[src/rtl/uart_program_loader_if.sv]
// Byte-input, instruction-memory-write and status signals of the boot-time program loader.
// The loader uses the slave modport; the UART side / test environment uses master.
interface uart_program_loader_if #(
    parameter int MEM_WORDS = 64
);
    localparam int WL_W = $clog2(MEM_WORDS + 1);

    logic [7:0]      rx_data;
    logic            rx_done;
    logic            start;
    logic            imem_wr_en;
    logic [31:0]     imem_addr;
    logic [31:0]     imem_wdata;
    logic            cpu_hold;
    logic            load_done;
    logic [WL_W-1:0] words_loaded;
    logic            frame_err;

    modport master (
        output rx_data, rx_done, start,
        input  imem_wr_en, imem_addr, imem_wdata, cpu_hold, load_done,
               words_loaded, frame_err
    );

    modport slave (
        input  rx_data, rx_done, start,
        output imem_wr_en, imem_addr, imem_wdata, cpu_hold, load_done,
               words_loaded, frame_err
    );
endinterface

[src/rtl/uart_program_loader.sv]
// Packs UART bytes little-endian into 32-bit words, writes them to instruction memory
// and keeps the processor held until a halt word arrives or memory is full.
module uart_program_loader #(
    parameter int          MEM_WORDS   = 64,
    parameter logic [31:0] HALT_WORD   = 32'hFFFF_FFFF,
    parameter int          TIMEOUT_CYC = 100000
) (
    input  logic                  clk,
    input  logic                  reset,
    uart_program_loader_if.slave  bus
);
    localparam int WL_W = $clog2(MEM_WORDS + 1);
    localparam int TC_W = $clog2(TIMEOUT_CYC + 1);
    localparam logic [WL_W-1:0] WORDS_FULL = WL_W'(MEM_WORDS);
    localparam logic [TC_W-1:0] TC_LAST    = TC_W'(TIMEOUT_CYC - 1);

    typedef enum logic [1:0] {
        ST_LOAD  = 2'd0,
        ST_WRITE = 2'd1,
        ST_DONE  = 2'd2
    } state_t;

    state_t          state_r;
    logic [1:0]      byte_idx_r;
    logic [TC_W-1:0] tmo_cnt_r;
    logic [31:0]     buf_r;
    logic            wr_en_r;
    logic [31:0]     addr_r;
    logic [31:0]     wdata_r;
    logic            hold_r;
    logic            done_r;
    logic [WL_W-1:0] words_r;
    logic            ferr_r;

    logic [WL_W-1:0] words_inc_s;
    logic            mem_full_s;
    logic            last_word_s;
    logic            tmo_hit_s;

    // Place one received byte into lane idx of the collection buffer.
    function automatic logic [31:0] insert_byte(input logic [31:0] word,
                                                input logic [1:0]  idx,
                                                input logic [7:0]  b);
        logic [31:0] r;
        r = word;
        case (idx)
            2'd0:    r[7:0]   = b;
            2'd1:    r[15:8]  = b;
            2'd2:    r[23:16] = b;
            2'd3:    r[31:24] = b;
            default: r        = word;
        endcase
        return r;
    endfunction

    // Decode end-of-load and timeout conditions from the current registered state.
    always_comb begin
        words_inc_s = words_r + WL_W'(1);
        mem_full_s  = (words_inc_s == WORDS_FULL);
        last_word_s = (wdata_r == HALT_WORD) || mem_full_s;
        tmo_hit_s   = (tmo_cnt_r == TC_LAST);
    end

    // Loader FSM: byte collection, one-cycle memory write, and released state.
    always_ff @(posedge clk or posedge reset) begin
        if (reset) begin
            state_r    <= ST_LOAD;
            byte_idx_r <= 2'd0;
            tmo_cnt_r  <= '0;
            buf_r      <= 32'd0;
            wr_en_r    <= 1'b0;
            addr_r     <= 32'd0;
            wdata_r    <= 32'd0;
            hold_r     <= 1'b1;
            done_r     <= 1'b0;
            words_r    <= '0;
            ferr_r     <= 1'b0;
        end else if (bus.start) begin
            // Re-arm wins over any byte strobe arriving in the same cycle.
            state_r    <= ST_LOAD;
            byte_idx_r <= 2'd0;
            tmo_cnt_r  <= '0;
            wr_en_r    <= 1'b0;
            addr_r     <= 32'd0;
            hold_r     <= 1'b1;
            done_r     <= 1'b0;
            words_r    <= '0;
            ferr_r     <= 1'b0;
        end else begin
            case (state_r)
                ST_LOAD: begin
                    wr_en_r <= 1'b0;
                    if (bus.rx_done) begin
                        buf_r     <= insert_byte(buf_r, byte_idx_r, bus.rx_data);
                        tmo_cnt_r <= '0;
                        if (byte_idx_r == 2'd3) begin
                            wdata_r    <= {bus.rx_data, buf_r[23:0]};
                            wr_en_r    <= 1'b1;
                            byte_idx_r <= 2'd0;
                            state_r    <= ST_WRITE;
                        end else begin
                            byte_idx_r <= byte_idx_r + 2'd1;
                        end
                    end else if (byte_idx_r != 2'd0) begin
                        if (tmo_hit_s) begin
                            byte_idx_r <= 2'd0;
                            tmo_cnt_r  <= '0;
                            ferr_r     <= 1'b1;
                        end else begin
                            tmo_cnt_r <= tmo_cnt_r + TC_W'(1);
                        end
                    end else begin
                        tmo_cnt_r <= '0;
                    end
                end
                ST_WRITE: begin
                    wr_en_r   <= 1'b0;
                    words_r   <= words_inc_s;
                    tmo_cnt_r <= '0;
                    // The last slot keeps its address so imem_addr never runs past memory.
                    if (mem_full_s) begin
                        addr_r <= addr_r;
                    end else begin
                        addr_r <= addr_r + 32'd4;
                    end
                    if (last_word_s) begin
                        state_r    <= ST_DONE;
                        byte_idx_r <= 2'd0;
                        hold_r     <= 1'b0;
                        done_r     <= 1'b1;
                    end else if (bus.rx_done) begin
                        state_r    <= ST_LOAD;
                        buf_r      <= insert_byte(buf_r, 2'd0, bus.rx_data);
                        byte_idx_r <= 2'd1;
                    end else begin
                        state_r    <= ST_LOAD;
                        byte_idx_r <= 2'd0;
                    end
                end
                ST_DONE: begin
                    wr_en_r <= 1'b0;
                end
                default: begin
                    state_r    <= ST_LOAD;
                    byte_idx_r <= 2'd0;
                    tmo_cnt_r  <= '0;
                    wr_en_r    <= 1'b0;
                end
            endcase
        end
    end

    assign bus.imem_wr_en   = wr_en_r;
    assign bus.imem_addr    = addr_r;
    assign bus.imem_wdata   = wdata_r;
    assign bus.cpu_hold     = hold_r;
    assign bus.load_done    = done_r;
    assign bus.words_loaded = words_r;
    assign bus.frame_err    = ferr_r;
endmodule
[src/flat_wrapper.sv]
// flat-port wrapper written by rule: the top's interface ports become plain ports
module uart_program_loader_flat 
#(
    parameter int          MEM_WORDS   = 64,
    parameter logic [31:0] HALT_WORD   = 32'hFFFF_FFFF,
    parameter int          TIMEOUT_CYC = 100000
)
  (clk, reset, bus_rx_data, bus_rx_done, bus_start, bus_imem_wr_en, bus_imem_addr, bus_imem_wdata, bus_cpu_hold, bus_load_done, bus_words_loaded, bus_frame_err);
  uart_program_loader_if #(.MEM_WORDS(MEM_WORDS)) bus_i ();
  input  logic clk;
  input  logic reset;
  input wire logic [$bits(bus_i.rx_data)-1:0] bus_rx_data;
  input wire logic [$bits(bus_i.rx_done)-1:0] bus_rx_done;
  input wire logic [$bits(bus_i.start)-1:0] bus_start;
  output wire logic [$bits(bus_i.imem_wr_en)-1:0] bus_imem_wr_en;
  output wire logic [$bits(bus_i.imem_addr)-1:0] bus_imem_addr;
  output wire logic [$bits(bus_i.imem_wdata)-1:0] bus_imem_wdata;
  output wire logic [$bits(bus_i.cpu_hold)-1:0] bus_cpu_hold;
  output wire logic [$bits(bus_i.load_done)-1:0] bus_load_done;
  output wire logic [$bits(bus_i.words_loaded)-1:0] bus_words_loaded;
  output wire logic [$bits(bus_i.frame_err)-1:0] bus_frame_err;
  assign bus_i.rx_data = bus_rx_data;
  assign bus_i.rx_done = bus_rx_done;
  assign bus_i.start = bus_start;
  assign bus_imem_wr_en = bus_i.imem_wr_en;
  assign bus_imem_addr = bus_i.imem_addr;
  assign bus_imem_wdata = bus_i.imem_wdata;
  assign bus_cpu_hold = bus_i.cpu_hold;
  assign bus_load_done = bus_i.load_done;
  assign bus_words_loaded = bus_i.words_loaded;
  assign bus_frame_err = bus_i.frame_err;
  uart_program_loader #(.MEM_WORDS(MEM_WORDS), .HALT_WORD(HALT_WORD), .TIMEOUT_CYC(TIMEOUT_CYC)) u_core (.clk(clk), .reset(reset), .bus(bus_i));
endmodule
[config.mk]
export PLATFORM = ihp-sg13g2
export DESIGN_NAME = uart_program_loader_flat
export DESIGN_NICKNAME = d
export VERILOG_FILES = /design/src/rtl/uart_program_loader_if.sv /design/src/rtl/uart_program_loader.sv /design/src/flat_wrapper.sv
export SDC_FILE = /design/constraint.sdc
export NUM_CORES = 1
export LEC_CHECK = 0
export BUFFER_PORTS_ARGS = -buffer_cell sg13g2_buf_2
export CAP_MARGIN = 20
export CORE_MARGIN = 20
export CORE_UTILIZATION = 40
export CTS_CLUSTER_SIZE = 5
export DETAILED_ROUTE_END_ITERATION = 7
export GPL_ROUTABILITY_DRIVEN = 1
export PLACE_DENSITY = 0.72
export SETUP_SLACK_MARGIN = 0.05
export SLEW_MARGIN = 20
export SYNTH_ARGS = -nofsm -noshare
export SYNTH_HDL_FRONTEND = slang
export SYNTH_SLANG_ARGS = --single-unit
[constraint.sdc]
create_clock -name clk -period 7.14 [get_ports clk]
set_clock_uncertainty 0.05 [all_clocks]
set_input_delay 0.714 -clock clk [delete_from_list [all_inputs] [get_ports clk]]
set_output_delay 0.714 -clock clk [all_outputs]
set_load 0.1 [all_outputs]
[Word-level counts from Yosys, hierarchy flattened]
Index checks and enable logic that the tools add are counted.
Widths: inputs -> output; s select.
Storage, ports and cells
  latch bits: 0
  logic and storage cells: 102
  bits in writable memories: 0
  bits in read-only memories: 0
  register bits after elaboration: 120
  memories: 0
Operators by class
  eq/ne operators: 19
  bitwise logic cells: 2
  reduce and logical (&&, ||, !) cells: 19
  add/subtract/negate cells: 4
  multiplexer cells: 45
  $lt $le $gt $ge: 0
  shift operators: 0
  multiply operators: 0
  div/mod/pow operators: 0
Operators with widths (count)
  $mux 32: 3
  $mux 17: 4
  $mux 24: 2
  $pmux 24 s2: 1
  $pmux 17 s2: 1
  $add 32x3->32 const B: 1
  $eq 32x32->1 const B: 1
  $mux 8: 4
  $mux 2: 10
  $add 17x1->17 const B: 1
  $eq 17x17->1 const B: 1
  $mux 1: 16
  $mux 7: 2
  $reduce_bool 2->1: 7
  $pmux 2 s3: 2
  $ne 2x2->1 const B: 5
  $reduce_and 5->1: 2
  $ne 4x3->1 const B: 2
  $reduce_and 4->1: 2
  $add 7x1->7 const B: 1
  $eq 7x7->1 const B: 1
  $eq 2x2->1 const B: 3
  $reduce_and 3->1: 2
  $reduce_and 6->1: 1
  other kinds (9): 14

[Logic depth before layout (Yosys ltp)]
Gate-level depths: netlist (run 1).
  depth in word-level cells: 6
  depth in mapped cells: 8

[Least setup slack after synthesis (run 1)]
Ideal clock, no wire load.
  path type: input to register
  start point: input port bus_start
  end point: register u_core.tmo_cnt_r[9]
  data arrival time: 1.520 ns
  buffers on the path: 3
  stages: 7
  library setup time: 0.120 ns
  path slack: 5.450 ns
  path through: buf_2 -> nor4_1 -> nor2b_1 -> buf_1 -> buf_2 -> nand4_1 -> nand3_1
Between the ends
  longest elaborated chain between the ends: 1
  elaborated cells on any way between the ends: 2
RTL lines
  start, declared: line flat_wrapper.sv:14  | input wire logic [$bits(bus_i.start)-1:0] bus_start;
  $ne 2x2->1 (no line) / $mux 17 (equally long branches)
  end signal, assigned: line uart_program_loader.sv:110  | tmo_cnt_r <= tmo_cnt_r + TC_W'(1);
  end, declared: line uart_program_loader.sv:25  | logic [TC_W-1:0] tmo_cnt_r;
Several ways; a longest one is shown, not always the timed one.
A chain may end at the register's enable or synchronous reset.

[Worst setup path after layout (run 1)]
  start point: input port bus_start
  end point: register u_core.wdata_r[28] (netlist: u_core.bus.imem_wdata[28])
Between the ends
  longest elaborated chain between the ends: 2
RTL lines
  $not 1->1 (no line)
  $reduce_and 4->1 (no line)
  end signal, assigned: line uart_program_loader.sv:97  | wdata_r <= {bus.rx_data, buf_r[23:0]};
  end, declared: line uart_program_loader.sv:29  | logic [31:0] wdata_r;
No other way between the ends.

==> metrics.md, run 1 <==
| Metric | Value |
|---|---|
| Relative slew margins | `0.784` |
| Initial Util | `0.412` |
| Final Cycle Share | `0.292` |
| Root Driver | `buf_8` |
| CP Launch Type | `input port` |
| Metal4 WL | `slightly above 500 um` |
| Mapped Area | `0.0101 sq mm` |
| Initial DRC Count | `between 200 and 250` |
| Routed Wire Length | `around 19000 um` |
| Placed inst area | `about 0.011 sq mm` |
| Peak VDD IR | `around 1900 uV` |
| Max-fanout violation count | `1` |
| Metal2 wire length | `10400 um` |
| Count of different cell masters after synthesis | `34` |
| Hold Path Class | `reg2reg` |
| CTS Hold Bufs | `0` |
| GR Util All Layers | `0.0658` |
| Wire length on Metal3 | `about 8400 um` |
| Detailed Place HPWL | `roughly 14000 um` |
| DR WL/cell | `approximately 27 um` |
| Violated checks | `max-fanout violations` |
| Sequential cell area fraction in the yosys report | `0.570` |
| RePlAce Congestion | `approximately 0.54` |
| Clock Latency Late Sink | `between 0.3 and 0.4 ns` |
| RSZ-0062 raised after global routing | `false` |
| Least-Margin Pin Slew | `0.543 ns` |
| Die area | `roughly 0.040 sq mm` |
| # resized after CTS | `0` |
| Syn. warnings | `1` |
| Fraction of final layout cells sized beyond drive strength 1 | `0.195` |
| Post-Syn Instances | `approximately 550` |
| # rows | `41` |
| DRC viols | `0` |
| Fin crit period | `around 2.1 ns` |
| Crit path kind | `in2reg` |
| Htree depth | `5` |
| Count of final setup violators | `0` |
| Register bit total from synthesis | `118` |
| Vias | `approximately 4300` |
| Max-Cap Viols | `0` |
| Clock-pin slew on the worst setup and hold paths | `0.02 ns` |
| Remaining Overflow, GRT | `0` |
| DRT antenna net count | `0` |
| CP required | `around 7.3 ns` |
| Area grow syn2layout | `22.7%` |
| Commonest non-fill, non-tap cell in the layout | `dfrbpq_1` |
| I/O Pins | `87` |
| Core region area | `0.0246 sq mm` |
| Syn Area/Cell | `around 18 sq um` |
| CP max FO | `8` |
| Total power | `approximately 2.0 mW` |
| Largest net degree at the start of global routing | `17` |
| Tap cell count | `0` |
| Final Hold Viols | `0` |
| Pwr/cell area | `~160 mW/mm^2` |
| TritonCTS clock tree | `done` |
| Status | `finished, violations left` |
| Final instance area | `around 0.012 sq mm` |
| Max Clk Rate | `roughly 480 MHz` |
| Vias in the first global route | `approximately 4500` |
| Clock buffer depth | `3` |
| Final core occ | `0.505` |
| Drt first pass iters | `4` |
| Final Net Count | `approximately 710` |
| Commonest non-fill, non-tap cells in the layout | `dfrbpq_1, buf_2, o21ai_1` |
| Chip Width | `around 200 um` |
| ANT cells | `0` |
| Setup Buffers After CTS | `0` |
| Vias per cell | `just over 6` |
| First-pass GRT wire length | `a little over 30000 um` |
| Pins Over Slew Limit | `0` |
| Initial antenna violation count | `0` |
| Port bufs | `84` |
| Pleak | `about 850 nW` |
| Clock sink count | `118` |
| Setup TNS Final | `0 ns` |
| Crit path DAT | `between 2 and 2.5 ns` |
| Tightest hold margin | `approximately 0.23 ns` |
| CP endpoint kind | `flop` |
| Die height | `about 200 um` |
| CTS Buf Count | `49` |
## kinds of logic (layout without fill, tap and decap cells)
family | after synthesis | after routing | synth area share
AO/OA/AOI/OAI | 91 | 91 | 0.0849
XOR/XNOR | 27 | 27 | 0.0386
other | 1 | 2 | 0.000715
flip-flops | 118 | 118 | 0.570
multiplexers | 36 | 36 | 0.0644
AND/OR/NAND/NOR | 210 | 210 | 0.189
buffers and inverters | 69 | 220 | 0.0521
## state kept, by name (all words and copies together) (netlist names)
| name | flops |
|---|---|
| u_core.buf_r | 24 |
| u_core.bus.imem_wdata | 32 |
| u_core.bus.imem_wr_en | 1 |
| u_core.bus.frame_err | 1 |
| u_core.state_r | 2 |
| u_core.bus.cpu_hold | 1 |
| u_core.bus.words_loaded | 7 |
| u_core.tmo_cnt_r | 17 |
| u_core.byte_idx_r | 2 |
| u_core.bus.imem_addr | 30 |
| u_core.bus.load_done | 1 |
## worst max-delay path: stages
cell and delay [ns]:
buf_2 0.09, nor2_2 0.14, nand2_1 0.13, nor3_1 0.46
buf_1 0.28, buf_1 0.24, mux2_1 0.21
## synthesized netlist by cell type
library cell | number | area, sq um
nand3_1 | 20 | 181
and3_1 | 3 | 38.1
nand3b_1 | 5 | 63.5
and4_1 | 3 | 43.5
buf_1 | 24 | 174
nor3_2 | 1 | 16.3
o21ai_1 | 56 | 508
nor2b_2 | 1 | 12.7
nor2_1 | 40 | 290
inv_1 | 32 | 174
or2_1 | 2 | 18.1
or4_1 | 2 | 29.0
nor2_2 | 1 | 10.9
mux2_1 | 36 | 653
tielo | 1 | 7.26
xor2_1 | 4 | 58.1
nor4_2 | 1 | 21.8
a21o_1 | 4 | 50.8
a21oi_1 | 19 | 172
buf_16 | 1 | 45.4
dfrbpq_1 | 118 | 5780
buf_8 | 1 | 23.6
nor3_1 | 16 | 145
nand2_1 | 48 | 348
xnor2_1 | 23 | 334
or3_1 | 7 | 88.9
nand2b_1 | 4 | 36.3
a22oi_1 | 12 | 130
nand4_1 | 25 | 272
buf_2 | 9 | 81.6
nor2b_1 | 6 | 54.4
and2_1 | 12 | 109
nor4_1 | 13 | 142
buf_4 | 2 | 29.0
## area by class of cell
cell class | count | area, sq um
fill | 1347 | 12200
inverter | 32 | 174
clock inverter | 10 | 54.4
clock buffer | 49 | 1500
tie | 2 | 14.5
timing repair buffer | 129 | 1090
multi-input combinational | 364 | 3830
sequential | 118 | 5780
## path summary, 6_finish.rpt
check                      cells past startpoint                          start  slack, ns                                    end
max                                            7                      bus_start       5.05  u_core.bus.imem_wdata[28]$_DFFE_PP0P_
min                                            2   u_core.buf_r[18]$_DFFE_PP0P_       0.23           u_core.buf_r[18]$_DFFE_PP0P_
max reg2reg                                    6  u_core.state_r[0]$_DFFE_PP0P_       5.28  u_core.bus.imem_wdata[28]$_DFFE_PP0P_
min reg2reg                                    2   u_core.buf_r[18]$_DFFE_PP0P_       0.23           u_core.buf_r[18]$_DFFE_PP0P_
max in group asynchronous                      7                          reset       5.33           u_core.buf_r[18]$_DFFE_PP0P_
min in group asynchronous                      2                          reset       0.62   u_core.bus.imem_addr[29]$_DFFE_PP0P_
## per-layer routing
metal | GRT usage | part of all wire
Metal2 | 0.167 | 0.54
Metal3 | 0.102 | 0.44
Metal4 | 0.00203 | 0.026
Metal5 | 0 | 0
## through the flow
stage,setup slack [ns],std cells
after CTS,5.07,704
final,5.05,704
after floorplan,4.15,553
after global routing,4.96,704
after global placement,4.79,645
after detailed placement,4.70,645
## report_power, final
group	total (mW)	internal, mW	switching [mW]
sequential	0.975	0.955	0.0200
clock	0.924	0.666	0.257
combinational	0.106	0.0266	0.0791
Note: power is estimated with default switching activity, not from simulation.
==> inputs of run 2 (changes only) <==
- PLACE_DENSITY: 0.72 -> 0.75
- clock period: 7.14 -> 1.9 ns (I/O delays scaled with it)
==> metrics.md, run 2 (same netlist as run 1, synthesis figures left out) <==
| Metric | Value |
|---|---|
| First-pass GRT wire length | `31400 um (+3.8%)` |
| Clock-pin slew on the worst setup and hold paths | `0.02 ns (about the same)` |
| Max Clk Rate | `around 630 MHz` |
| # resized after CTS | `0 (unchanged)` |
| R2R Setup Slk | `0.30 ns (-4.98 ns)` |
| Hold Path Class | `in2reg` |
| DRC viols | `0 (unchanged)` |
| Crit path DAT | `1.79 ns (-0.48 ns)` |
| Remaining Overflow, GRT | `0 (unchanged)` |
| CP endpoint kind | `flop` |
| Clock buffer depth | `3 (unchanged)` |
| Total power | `7.56 mW (+280%)` |
| Peak VDD IR | `6140 uV (+230%)` |
| Fin crit period | `~1.6 ns` |
| Core region area | `0.0246 sq mm (unchanged)` |
| RSZ-0062 raised after global routing | `false` |
| CTS Hold Bufs | `8 (+8)` |
| Setup Buffers After CTS | `0 (unchanged)` |
| Initial antenna violation count | `0 (unchanged)` |
| TritonCTS clock tree | `done` |
| ANT cells | `0 (unchanged)` |
| Dpl cells | `648 (+0.47%)` |
| CP required | `2.09 ns (-5.24 ns)` |
| Initial Util | `0.412 (unchanged)` |
| Area grow syn2layout | `24.2%` |
| Hold Path Depth | `3 (+1)` |
| Max reg flops | `32 (unchanged)` |
| Relative slew margins | `0.809 (+0.0258)` |
| Clock sink count | `118 (unchanged)` |
| Fillers | `1332 (-1.1%)` |
| I/O Pins | `87 (unchanged)` |
| Crit path kind | `reg2reg` |
| GR Util All Layers | `0.0691 (+0.00331)` |
| Htree depth | `5 (unchanged)` |
| Detailed Place HPWL | `14900 um (+4.5%)` |
| Vias in the first global route | `4629 (+2.8%)` |
| Port bufs | `84 (unchanged)` |
| Vias | `4556 (+5.7%)` |
| Violated checks | `max-fanout violations` |
| Clock Latency Late Sink | `0.37 ns (about the same)` |
| Pwr/cell area | `600 mW/mm^2 (+270%)` |
| Placed inst area | `0.0109 sq mm (+0.25%)` |
| Max-Cap Viols | `0 (unchanged)` |
| R2r worst-path depth | `6 (unchanged)` |
| DRT antenna net count | `0 (unchanged)` |
| Setup TNS Final | `0 ns (unchanged)` |
| Final Cycle Share | `0.842` |
| Fraction of final layout cells sized beyond drive strength 1 | `0.196 (+0.00120)` |
| Tap cell count | `0 (unchanged)` |
| CTS Buf Count | `49 (unchanged)` |
| Routed Wire Length | `20100 um (+4.3%)` |
| DR WL/cell | `28.1 um (+2.7%)` |
| Worst setup startpoint | `u_core.bus.words_loaded[1]$_DFFE_PP0P_` |
| # rows | `41 (unchanged)` |
| Max-fanout violation count | `1 (unchanged)` |
| Final Hold Viols | `0 (unchanged)` |
| RePlAce Congestion | `0.531 (-1.3%)` |
| Final instance area | `0.0126 sq mm (+1.3%)` |
| Drt first pass iters | `4 (unchanged)` |
| Commonest non-fill, non-tap cell in the layout | `dfrbpq_1` |
| Pins Over Slew Limit | `0 (unchanged)` |
| Root Driver | `buf_8` |
| Die area | `0.0397 sq mm (unchanged)` |
| CP max FO | `6 (-2)` |
| Initial DRC Count | `269 (+31%)` |
| Die height | `199 um (unchanged)` |
| CP Launch Type | `flop` |
| Largest net degree at the start of global routing | `17 (unchanged)` |
| Final Net Count | `719 (+1.6%)` |
| RR Endpoint | `u_core.bus.imem_addr[26]$_DFFE_PP0P_` |
| Vias per cell | `6.37 (+4.1%)` |
| Least-Margin Pin Slew | `0.478 ns (-0.0647 ns)` |
| Critical R2R Launch | `u_core.bus.words_loaded[1]$_DFFE_PP0P_` |
| Count of final setup violators | `0 (unchanged)` |
| Pleak | `844 nW (-0.86%)` |
| CP Capture Point | `u_core.bus.imem_addr[26]$_DFFE_PP0P_` |
| Chip Width | `199 um (unchanged)` |
| Status | `finished, violations left` |
| Commonest non-fill, non-tap cells in the layout | `dfrbpq_1, buf_2, o21ai_1` |
| Post-Layout Cell Count | `715 (+1.6%)` |
[run 2: cell count changes in the layout (fill, tap and decap cells not counted)]
cell,delta
dlygate4sd3_1,+8
buf_2,+2
buf_1,+1
inv_1,-1
inv_2,+1
[run 2: power breakdown]
| group | switching, mW | internal (mW) |
|---|---|---|
| Combinational | 0.305 | 0.110 |
| Clock | 0.973 | 2.51 |
| Sequential | 0.0783 | 3.59 |
| Total | 1.36 | 6.20 |
[run 2: worst min-delay path by stage]
stage,startpoint,to,slack [ns]
2_1_floorplan,u_core.buf_r[10]$_DFFE_PP0P_,u_core.buf_r[10]$_DFFE_PP0P_,0.21
3_3_place_gp,u_core.buf_r[14]$_DFFE_PP0P_,u_core.buf_r[14]$_DFFE_PP0P_,0.22
3_5_place_dp,u_core.buf_r[11]$_DFFE_PP0P_,u_core.buf_r[11]$_DFFE_PP0P_,0.23
4_1_cts,bus_rx_done,u_core.state_r[0]$_DFFE_PP0P_,0.007
5_1_grt,bus_rx_done,u_core.state_r[0]$_DFFE_PP0P_,0.02
6_report,bus_rx_done,u_core.state_r[0]$_DFFE_PP0P_,0.03
[run 2: per-stage QoR]
| stage | utilization | hold slack (ns) | worst slack, ns |
|---|---|---|---|
| global route | 0.512 | 0.0207 | 0.145 |
| global placement | 0.443 | 0.222 | 0.405 |
| floorplan | - | 0.213 | 0.221 |
| detailed placement | 0.443 | 0.228 | 0.315 |
| finish | 0.512 | 0.0292 | 0.301 |
| CTS | 0.512 | 0.00671 | 0.303 |
[run 2: final cells by class]
class	count	area, sq um	area share
Clock buffer	49	1500	0.119
Clock inverter	10	54.4	0.00432
Inverter	32	176	0.0140
Multi-Input combinational cell	364	3830	0.304
Sequential cell	118	5780	0.459
Tie cell	2	14.5	0.00115
Timing Repair Buffer	140	1240	0.0988
[run 2: critical path: stages, from the launching register on]
cell and delay [ns]:
dfrbpq_1 0.22, nand4_1 0.22, o21ai_1 0.37, or4_1 0.26, buf_1 0.16, o21ai_1 0.12, a21oi_1 0.08
[run 2: routing by layer]
metal / routed length [um] / share of wire / track usage
Metal2: 10900 / 0.54 / 0.184
Metal4: 727 / 0.036 / 0.000226
Metal5: 0 / 0 / 0
Metal3: 8490 / 0.42 / 0.102
==> inputs of run 3 (changes only) <==
- clock period: 1.9 -> 1.29 ns (I/O delays scaled with it)
==> metrics.md, run 3 (same netlist as run 1, synthesis figures left out) <==
| Metric | Value |
|---|---|
| Max Clk Rate | `763 MHz (+22%)` |
| Dpl cells | `690 (+6.5%)` |
| Max-Cap Viols | `0 (unchanged)` |
| Initial antenna violation count | `0 (unchanged)` |
| Violated checks | `max-fanout violations, negative setup slack` |
| Crit path DAT | `1.49 ns (-0.30 ns)` |
| Final core occ | `0.568 (+0.0564)` |
| RSZ-0062 raised after global routing | `true` |
| Vias | `4900 (+7.6%)` |
| DRC viols | `0 (unchanged)` |
| I/O Pins | `87 (unchanged)` |
| Total power | `11.2 mW (+49%)` |
| R2R Setup Slk | `-0.02 ns (-0.32 ns)` |
| First-pass GRT wire length | `32400 um (+3.3%)` |
| Relative slew margins | `0.899 (+0.0897)` |
| Fin crit period | `1.31 ns (-0.288 ns)` |
| CP required | `1.47 ns (-0.62 ns)` |
| Core region area | `0.0246 sq mm (unchanged)` |
| Clock sink count | `118 (unchanged)` |
| Reg area | `0.00589 sq mm (+1.9%)` |
| Slowest library cell on the worst path | `or4_1` |
| Initial Util | `0.412 (unchanged)` |
| # rows | `41 (unchanged)` |
| ANT cells | `0 (unchanged)` |
| Largest net degree at the start of global routing | `17 (unchanged)` |
| Final Net Count | `819 (+14%)` |
| Vias per cell | `5.99 (-6.0%)` |
| RePlAce Congestion | `0.500 (-5.8%)` |
| Commonest non-fill, non-tap cell in the layout | `buf_1` |
| Fraction of final layout cells sized beyond drive strength 1 | `0.323 (+0.127)` |
| CTS Buf Count | `49 (unchanged)` |
| Clock-pin slew on the worst setup and hold paths | `0.02 ns (about the same)` |
| Vias in the first global route | `4724 (+2.1%)` |
| Tightest hold margin | `0.0449 ns (+0.0157 ns)` |
| Least-Margin Pin Slew | `0.253 ns (-0.225 ns)` |
| Area grow syn2layout | `37.9%` |
| Clock Latency Late Sink | `0.37 ns (about the same)` |
| Initial DRC Count | `212 (-21%)` |
| Dpl ws | `-0.0513 ns (-0.366 ns)` |
| Pwr/cell area | `803 mW/mm^2 (+34%)` |
| Port bufs | `84 (unchanged)` |
| Worst path cell trace | `nand4_1 > or4_1 > buf_4 > nor4_2 > nand3_1 > a21oi_1` |
| DRT antenna net count | `0 (unchanged)` |
| GR Util All Layers | `0.0702 (+0.00116)` |
| Detailed Place HPWL | `15100 um (+1.6%)` |
| CP Buf/Inv Count | `1 (unchanged)` |
| Root Driver | `buf_8` |
| Crit path kind | `reg2reg` |
| TritonCTS clock tree | `done` |
| Pins Over Slew Limit | `0 (unchanged)` |
| Multi-input logic area | `0.00404 sq mm (+5.6%)` |
| DR WL/cell | `26.5 um (-5.5%)` |
| CP top delay family | `simple AND/OR/NAND/NOR gates` |
| Remaining Overflow, GRT | `0 (unchanged)` |
| Final Cycle Share | `1.02 (+0.175)` |
| Max-fanout violation count | `1 (unchanged)` |
| Commonest non-fill, non-tap cells in the layout | `buf_1, buf_2, dfrbpq_2` |
| CP max FO | `5 (-1)` |
| Clock buffer depth | `3 (unchanged)` |
| CP endpoint kind | `flop` |
| Chip Width | `199 um (unchanged)` |
| Worst path max stage delay | `0.28 ns (-0.09 ns)` |
| Die area | `0.0397 sq mm (unchanged)` |
| Final Hold Viols | `0 (unchanged)` |
| Htree depth | `5 (unchanged)` |
| Final WS setup | `-0.0213 ns (-0.322 ns)` |
| Tap cell count | `0 (unchanged)` |
| Count of final setup violators | `6 (+6)` |
| Die height | `199 um (unchanged)` |
| CP Launch Type | `flop` |
| Peak VDD IR | `10900 uV (+77%)` |
| Routed Wire Length | `21700 um (+8.1%)` |
| Hold Path Class | `in2reg` |
| Post-Layout Cell Count | `818 (+14%)` |
| Pleak | `786 nW (-6.8%)` |
| Fillers | `1220 (-8.4%)` |
| Drt first pass iters | `4 (unchanged)` |
| Max reg flops | `32 (unchanged)` |
| Status | `finished, violations left` |
==> run 3: cell types whose count changed in the layout (fill, tap and decap cells not counted), sizes merged <==
cell,before,now
buf,181,281
dlygate4sd3,8,11
==> run 3: timing repair <==
action / in CTS / in global routing
gates resized for setup: 7 / 32
hold buffers: 11 / 0
endpoints found under the hold margin: 36 / 0
setup buffers: 17 / 39
pin swaps: 17 / 22
setup endpoints to repair: 57 / 60
==> run 3: cell type report <==
type,count,share of cell area
Inverter,32,0.0128
Clock inverter,10,0.00389
Multi-Input combinational cell,364,0.289
Tie cell,2,0.00104
Sequential cell,118,0.421
Timing Repair Buffer,240,0.163
Clock buffer,52,0.109
==> run 3: through the flow <==
stage	area (sq um)	setup TNS (ns)
after floorplan	10400	-2.67
after global placement	11500	0
after detailed placement	11500	-0.131
after CTS	13500	0
after global routing	14000	-0.972
final	14000	-0.0930
==> run 3: worst paths after layout <==
| check | from | endpoint | depth (start not counted) |
|---|---|---|---|
| setup reg to reg | u_core.bus.imem_addr[7]$_DFFE_PP0P_ | u_core.bus.imem_addr[21]$_DFFE_PP0P_ | 6 |
| max in group asynchronous | reset | u_core.bus.imem_addr[26]$_DFFE_PP0P_ | 5 |
| min in group asynchronous | reset | u_core.bus.imem_wdata[31]$_DFFE_PP0P_ | 3 |
| hold / removal | bus_start | u_core.bus.imem_addr[2]$_DFFE_PP0P_ | 3 |
| setup / recovery | u_core.bus.imem_addr[7]$_DFFE_PP0P_ | u_core.bus.imem_addr[21]$_DFFE_PP0P_ | 6 |
| hold reg to reg | u_core.buf_r[16]$_DFFE_PP0P_ | u_core.buf_r[16]$_DFFE_PP0P_ | 2 |
==> run 3: metal layers <==
layer	share of wire	GRT usage	wire, um
Metal2	0.58	0.192	12600
Metal3	0.39	0.0999	8570
Metal4	0.025	0	533
Metal5	0	0	0
==> run 3: worst register-to-register path: cells and delay by family, from the launching register on <==
family / cells / stage delay [ns]
AOI/OAI and AO/OA: 1 / 0.08
and+or+nand+nor: 4 / 0.74
buffers and inverters: 1 / 0.13
DFF: 1 / 0.18
==> run 3: power breakdown <==
| part | switching (mW) | internal (mW) |
|---|---|---|
| Combinational | 0.465 | 0.191 |
| Sequential | 0.108 | 5.31 |
| Clock | 1.45 | 3.72 |
| Total | 2.02 | 9.21 |
